--- config.mk ---
export PLATFORM = asap7
export DESIGN_NAME = tdc_event_reader
export DESIGN_NICKNAME = d
export VERILOG_FILES = /design/src/rtl/tdc_event_reader.sv
export SDC_FILE = /design/constraint.sdc
export NUM_CORES = 1
export LEC_CHECK = 0
export ABC_CLOCK_PERIOD_IN_PS = 850
export BUFFER_PORTS_ARGS = -buffer_cell BUFx2_ASAP7_75t_R
export CAP_MARGIN = 15
export CELL_PAD_IN_SITES_DETAIL_PLACEMENT = 1
export CELL_PAD_IN_SITES_GLOBAL_PLACEMENT = 2
export CORE_UTILIZATION = 45
export CORNER = TC
export CTS_CLUSTER_DIAMETER = 30
export DETAILED_ROUTE_END_ITERATION = 6
export PLACE_DENSITY = 0.92
export SLEW_MARGIN = 15
export SYNTH_ARGS = -nofsm -noshare
export SYNTH_HDL_FRONTEND = slang
export SYNTH_SLANG_ARGS = --single-unit
--- constraint.sdc ---
# times in ps, capacitances in fF
create_clock -name clk -period 850 [get_ports clk]
set_clock_uncertainty 5 [all_clocks]
set_input_delay 85 -clock clk [delete_from_list [all_inputs] [get_ports clk]]
set_output_delay 85 -clock clk [all_outputs]
set_load 2 [all_outputs]
--- src/rtl/tdc_event_reader.sv ---
// TDC channel consumer: captures timestamp/pulse-width events through the hasEvent/clear
// handshake into a FIFO and streams them out as two 32-bit beats per event.
module tdc_event_reader #(
    parameter int          FIFO_DEPTH = 8,
    parameter logic [31:0] TOT_MAX    = 32'h0001E848
) (
    input  logic                            clk,
    input  logic                            reset,
    input  logic                            i_enable,
    output logic                            o_enable_channel,
    input  logic                            i_hasEvent,
    input  logic [31:0]                     i_timestamp,
    input  logic [31:0]                     i_pulseWidth,
    output logic                            o_clear,
    output logic [31:0]                     o_data,
    output logic                            o_valid,
    output logic                            o_last,
    input  logic                            i_ready,
    output logic [$clog2(FIFO_DEPTH):0]     o_fifo_count,
    output logic [15:0]                     o_overflow_count,
    output logic                            o_tot_error
);

    localparam int AW = $clog2(FIFO_DEPTH);
    localparam int CW = AW + 1;
    localparam logic [CW-1:0] FULL_COUNT = CW'(FIFO_DEPTH);

    localparam logic [1:0] ST_IDLE  = 2'd0;
    localparam logic [1:0] ST_CLEAR = 2'd1;
    localparam logic [1:0] ST_WAIT  = 2'd2;

    logic [1:0]    state;
    logic [31:0]   ts_mem [FIFO_DEPTH];
    logic [31:0]   pw_mem [FIFO_DEPTH];
    logic [AW-1:0] wr_ptr;
    logic [AW-1:0] rd_ptr;
    logic [CW-1:0] count;
    logic          beat_sel;
    logic          full;
    logic          event_seen;
    logic          push;
    logic          drop;
    logic          pop;

    // Full is judged on the count before this edge, so a simultaneous pop never rescues a push.
    assign full       = (count == FULL_COUNT);
    assign event_seen = (state == ST_IDLE) && i_hasEvent;
    assign push       = event_seen && o_enable_channel && !full;
    assign drop       = event_seen && o_enable_channel && full;
    assign pop        = o_valid && i_ready && beat_sel;

    always_ff @(posedge clk) begin
        if (reset) begin
            state <= ST_IDLE;
        end else begin
            case (state)
                ST_IDLE:  if (i_hasEvent) state <= ST_CLEAR;
                ST_CLEAR: state <= ST_WAIT;
                ST_WAIT:  if (!i_hasEvent) state <= ST_IDLE;
                default:  state <= ST_IDLE;
            endcase
        end
    end

    always_ff @(posedge clk) begin
        if (reset) begin
            o_enable_channel <= 1'b0;
            o_overflow_count <= 16'h0000;
            o_tot_error      <= 1'b0;
        end else begin
            o_enable_channel <= i_enable;
            if (drop && (o_overflow_count != 16'hFFFF))
                o_overflow_count <= o_overflow_count + 16'd1;
            if (push && (i_pulseWidth >= TOT_MAX))
                o_tot_error <= 1'b1;
        end
    end

    // Storage is not reset; the zeroed count alone makes stale entries invisible.
    always_ff @(posedge clk) begin
        if (push && !reset) begin
            ts_mem[wr_ptr] <= i_timestamp;
            pw_mem[wr_ptr] <= i_pulseWidth;
        end
    end

    always_ff @(posedge clk) begin
        if (reset) begin
            wr_ptr   <= '0;
            rd_ptr   <= '0;
            count    <= '0;
            beat_sel <= 1'b0;
        end else begin
            if (push)
                wr_ptr <= wr_ptr + AW'(1);
            if (pop)
                rd_ptr <= rd_ptr + AW'(1);
            if (push && !pop)
                count <= count + CW'(1);
            else if (pop && !push)
                count <= count - CW'(1);
            if (o_valid && i_ready)
                beat_sel <= !beat_sel;
        end
    end

    assign o_valid      = (count != '0);
    assign o_data       = o_valid ? (beat_sel ? pw_mem[rd_ptr] : ts_mem[rd_ptr]) : 32'h0;
    assign o_last       = o_valid && beat_sel;
    assign o_clear      = (state == ST_CLEAR);
    assign o_fifo_count = count;

endmodule

==> flow_summary_export.csv, run 1 <==
group,metric,value,unit
job,cap_violations,0,
timing,drv_slew,0,
power,p_clk_share,34.8,%
final_layout,area_delta_synth_final,2.48,%
timing,worst_slack,112,ps
routing,viasPerCell,7.82,
cts,cts_tree,"done",
setup_path,worstPathArrival,648,ps
placement,placed_area,373,um2
setup_path,worstPathRequired,760,ps
placement,routabilityCongestion,0.533,
yosys,synth_comb_area_leader,"compound AO/OA/AOI/OAI gates",
routing,drt_iter0_drc,425,
cts,path_clk_slew,19,ps
yosys,synth_top_area_share,42.1,%
setup_path,path_max_fanout,98,
cts,cts_resized,0,
yosys,ys_ff_latch,546,
floorplan,dieArea,960,um2
cts,cts.sinks,546,
routing,ant_nets,0,
cts,clk_latency,105,ps
timing,period_needed,738,ps
yosys,yosys.area_share.simple,22.4,%
floorplan,die_h,31.0,um
yosys,synth.net_count,3024,
power,peakVddDrop,2550,uV
routing,routedWlPerCell,2.62,um
final_layout,layout_commonest_cell,"NAND2x1",
global_route,first_global_vias,23771,
worst_hold_path,hp-class,"primary input to flop",
placement,dp_slack,279,ps
floorplan,die_x,31.0,um
placement,portBuffers,125,
yosys,synth_seq_area_share,42.1,%
final_layout,fill_cells,5261,
run_status,status,"complete, no violations",
cts,h-tree-depth,1,
final_layout,drive_gt1_share,32.4,%
routing,drc,0,
timing,fmax,1.35,GHz
yosys,synth_area_leader_cell,"DFFHQNx1",
yosys,syn_avg_cell_area,0.128,um2
cts,cts_buffer_depth,3,
final_layout,final_cell_mix,"NAND2x1, DFFHQNx1, OA21x2",
timing,finalHoldViolCount,0,
setup_path,endpoint_kind,"output port",
power,p_int,0.00130,W
yosys,synthAdderAreaFrac,0.0540,%
power,swShare,23.5,%
yosys,synth_cell_types,31,
timing,setup-tns-final,0,ps
floorplan,ios,126,
timing,timing.hold.ws,7.36,ps
final_layout,fin_area,388,um2
final_layout,num-nets-final,2953,
power,pwr-share-seq,51.2,%
floorplan,core_area,836,um2
timing,max_slew_margin,12.6,%
yosys,synth_xor_area_share,0.212,%
yosys,synth_cells,2954,
yosys,synth_top_cells_by_area,"DFFHQNx1, NAND2x1, OA21x2, OA211x2, AO21x1",
setup_path,path_class,"flop to output port",
global_route,grt_pass1_wl,12700,um
cts,cts_root_buf,"BUFx8",
routing,dr.pass1.iters,5,
yosys,synth_compound_area_share,25.5,%
final_layout,antenna_cells,0,
routing,finalWirelength,8320,um
placement,dpl.hpwl,4700,um
global_route,grt.total_usage,10.2,%
floorplan,initial_core_util,45.2,%
power,p_switching,0.000400,W
routing,num_vias,24814,
floorplan,num_rows,107,
power,p_per_area,4390,nW/um2
timing,rsz0062_at_grt,"no",
timing,finalSetupViolCount,0,
yosys,yosysWarnings,1,
timing,fin_crit_sh,86.9,%
global_route,grt_overflow,0,
power,comb_power_share,14.0,%
timing,worst_slew_pin_slew,280,ps
yosys,syn_area,378,um2
cts,cts_made_buffers,30,
setup_path,start_kind,"flop",
global_route,grt_max_degree,134,
power,p_leak,397,nW
-- sequential cells by signal, summed over array words and instances (netlist names), named ones only --
name              cells
o_tot_error           1
o_enable_channel      1
wr_ptr                3
pw_mem              256
o_fifo_count          4
rd_ptr                3
beat_sel              1
o_overflow_count     16
ts_mem              256
state                 2
-- cells in the mapped netlist --
master and number:
BUFx2 169, NAND2x1 616, XOR2x2 1, AND3x1 47, FAx1 1, OR2x2 37
AOI21x1 5, BUFx6f 11, OR4x1 16, AND2x2 32, AO31x2 1, INVx1 260
OA21x2 419, XNOR2x2 4, AOI211x1 2, AND4x1 4, AO21x1 230, OAI21x1 43
OR3x1 85, AND5x1 1, OR5x1 4, BUFx4f 3, NOR3x1 2, BUFx12f 29
AND5x2 2, OA211x2 232, DFFHQNx1 546, NOR2x1 108, BUFx3 41, AO211x2 1
NAND3x1 2
-- worst paths after layout --
check             cells after the start                  from  slack [ps]                   end
setup / recovery                      8                  flop         112            o_data[13]
hold reg to reg                       1  o_overflow_count[15]          54  o_overflow_count[15]
setup reg to reg                      6       o_fifo_count[2]         347         ts_mem[3][18]
hold / removal                        2                 reset           7  o_overflow_count[13]
-- metal layers --
layer / up-vias / GRT usage [%] / wire length, um / part of all wire (%)
M5: 0 / 1.24 / 132 / 1.6
M7: - / 0 / 0 / 0
M4: 116 / 2.16 / 702 / 8.4
M1: 9593 / - / - / -
M3: 1040 / 21.4 / 4090 / 49
M2: 14065 / 24.5 / 3400 / 41
M6: 0 / 0 / 0 / 0
-- power groups by stage --
stage	Sequential (W)	Clock, W	Combinational [W]
global route	0.000872	0.000619	0.000250
finish	0.000871	0.000591	0.000238
detailed placement	0.000898	0	0.000237
global placement	0.000897	0	0.000233
CTS	0.000872	0.000597	0.000238
floorplan	0.000894	0	0.000201
-- logic make-up (layout without fill, tap and decap cells) --
kind of cell	count (synthesis)	count (layout)
XOR/XNOR	5	5
buffers and inverters	513	466
flip-flops	546	546
AND/OR/NAND/NOR	956	956
adder cells (fa/ha/maj)	1	1
AO/OA/AOI/OAI	933	933
-- worst max-delay path: stages, from the launching register on --
cell and delay (ps):
DFFHQNx3 128, BUFx10 55, BUFx24 29, BUFx24 55
OA211x2 82, OR3x1 30, AND3x1 23, AO21x1 24
BUFx2 23
-- cell type report --
| class | count | area (um2) | area share, % |
|---|---|---|---|
| repair buffers | 150 | 13.4 | 3.46 |
| inverters | 260 | 11.4 | 2.95 |
| multi-input cells | 1895 | 182 | 47.0 |
| well taps | 268 | 7.81 | 2.02 |
| clock inverters | 11 | 0.860 | 0.222 |
| flip-flops and latches | 546 | 159 | 41.1 |
| clock buffers | 45 | 12.6 | 3.26 |
-- stage by stage --
step           instances  total power, W  util [%]
6_report            3175         0.00170      46.3
3_3_place_gp        3114         0.00113      44.6
5_1_grt             3175         0.00174      46.3
3_5_place_dp        3116         0.00113      44.7
2_1_floorplan       2954         0.00109         -
4_1_cts             3174         0.00171      46.3
-- timing repair --
| item | CTS | global route |
|---|---|---|
| hold buffers | 2 | 0 |
| endpoints found under the hold margin | 4 | 0 |
| setup buffers | 0 | 0 |
Power figures use the tool's default switching activity.
==> inputs of run 2 (changes only) <==
CELL_PAD_IN_SITES_DETAIL_PLACEMENT = not set   (was 1)
CELL_PAD_IN_SITES_GLOBAL_PLACEMENT = not set   (was 2)
CORE_MARGIN = 1   (was not set)
CORE_UTILIZATION = 65   (was 45)
PLACE_DENSITY = 0.9   (was 0.92)
==> run 2 against run 1 <==
Net effect:
- the run now ends with max-slew violations unresolved
- critical path type unchanged
- combinational power barely moved
- clock power fell by 7.1%
- cell count fell by 2.9%
- fmax fell by 0.31%
- critical path depth fell by 2
- clock-buffer cell count fell by 2
- non-clock buffer count rose by 1
- register-to-register slack improved by 48 ps
- cell area fell by 1.3%
- largest power group unchanged
- power fell by 2.5%
- first-iteration DRC count rose by 47%
- wire length fell by 11%
==> flow_summary_export.csv, run 2 (synthesis gave the netlist of run 1 again) <==
group,metric,value,unit
run_status,status,"finished, violations left",
run_status,violations,"max-slew violations",
routing,finalWirelength,7390,um
routing,dr.pass1.iters,4,
power,p_int,0.00126,W
routing,num_vias,24987,
floorplan,core_area,579,um2
cts,cts_setup_buffers,0,
floorplan,die_h,26.1,um
placement,dpl.hpwl,4240,um
setup_path,start_kind,"flop",
power,peakVddDrop,2030,uV
routing,routedWlPerCell,2.40,um
final_layout,num-nets-final,2953,
power,p_per_area,4330,nW/um2
final_layout,antenna_cells,0,
placement,routabilityCongestion,0.565,
timing,drv_slew,182,
power,p_leak,390,nW
cts,cts_resized,0,
final_layout,layout_commonest_cell,"NAND2x1",
cts,cts_hold_buf,1,
timing,max_slew_margin,-26.9,%
timing,worst_slew_pin_slew,406,ps
placement,portBuffers,125,
global_route,grt_overflow,0,
global_route,grt_max_degree,129,
timing,period_needed,741,ps
setup_path,path_max_fanout,122,
cts,cts_root_buf,"BUFx8",
timing,finalSetupViolCount,0,
routing,drt_iter0_drc,623,
job,cap_violations,0,
setup_path,endpoint_kind,"output port",
cts,cts_tree,"done",
cts,path_clk_slew,19,ps
routing,viasPerCell,8.11,
cts,cts.sinks,546,
floorplan,die_x,26.1,um
floorplan,num_rows,89,
global_route,grt.total_usage,12.8,%
floorplan,dieArea,682,um2
timing,fin_crit_sh,87.1,%
worst_hold_path,hp-class,"primary input to flop",
power,p_clk_share,33.2,%
cts,h-tree-depth,1,
power,p_switching,0.000393,W
power,pwr-share-seq,52.6,%
setup_path,path_class,"flop to output port",
final_layout,drive_gt1_share,32.3,%
power,swShare,23.7,%
timing,rsz0062_at_grt,"no",
timing,finalHoldViolCount,0,
cts,cts_buffer_depth,3,
floorplan,initial_core_util,65.3,%
timing,setup-tns-final,0,ps
cts,clk_latency,102,ps
routing,ant_nets,0,
timing,timing.hold.ws,7.69,ps
timing,fmax,1.35,GHz
setup_path,worstPathArrival,651,ps
routing,drc,0,
power,p_total,0.00166,W
final_layout,final_cell_mix,"NAND2x1, DFFHQNx1, OA21x2",
power,comb_power_share,14.3,%
global_route,grt_pass1_wl,11500,um
final_layout,area_delta_synth_final,1.18,%
global_route,first_global_vias,22734,
final_layout,reg_top3,"pw_mem x256, ts_mem x256, o_overflow_count x16",
floorplan,ios,126,
cts,cts_made_buffers,29,
setup_path,worstPathRequired,760,ps
## run 2: critical path, cell delays in order, from the launching register on
cell      delay [ps]
DFFHQNx3         117
BUFx6f            53
OA211x2          128
OR3x1             32
AND3x1            26
AO21x1            28
BUFx2             24
## run 2: path summary, 6_finish.rpt
path | start | end | slack, ps | cells past startpoint
worst min-delay path | reset | o_overflow_count[15] | 8 | 2
worst max-delay path | flop | o_data[23] | 109 | 6
worst max register to register | o_fifo_count[2] | ts_mem[2][24] | 395 | 6
worst min register to register | o_overflow_count[15] | o_overflow_count[15] | 55 | 1
## run 2: routing by layer
| layer | up-vias | global-route usage (%) | wire, um |
|---|---|---|---|
| M1 | 9590 | - | - |
| M2 | 13604 | 31.0 | 2670 |
| M3 | 1653 | 25.6 | 3520 |
| M4 | 138 | 3.86 | 1040 |
| M5 | 2 | 1.92 | 155 |
| M6 | 0 | 0 | 0 |
| M7 | - | 0 | 0 |
## run 2: cell type report
type / instances / area, um2
timing repair buffer: 151 / 12.2
fill: 2721 / 196
clock buffer: 43 / 11.3
tap: 178 / 5.19
sequential: 546 / 159
inverter: 260 / 11.4
clock inverter: 9 / 1.04
multi-input combinational: 1895 / 182
## run 2: stage by stage
step | worst slack (ps) | instance area, um2 | util (%) | cells
3_3_place_gp | 282 | 370 | 64.0 | 3029
4_1_cts | 164 | 383 | 66.1 | 3082
5_1_grt | 134 | 383 | 66.1 | 3082
6_report | 109 | 383 | 66.1 | 3082
3_5_place_dp | 278 | 370 | 64.0 | 3029
2_1_floorplan | 495 | 378 | - | 2954
## run 2: power groups by stage
stage                     registers (W)  logic, W  clock network, W
after global placement         0.000896  0.000231                 0
after CTS                      0.000872  0.000236          0.000550
after floorplan                0.000894  0.000201                 0
after global routing           0.000871  0.000247          0.000570
final                          0.000871  0.000237          0.000549
after detailed placement       0.000897  0.000234                 0
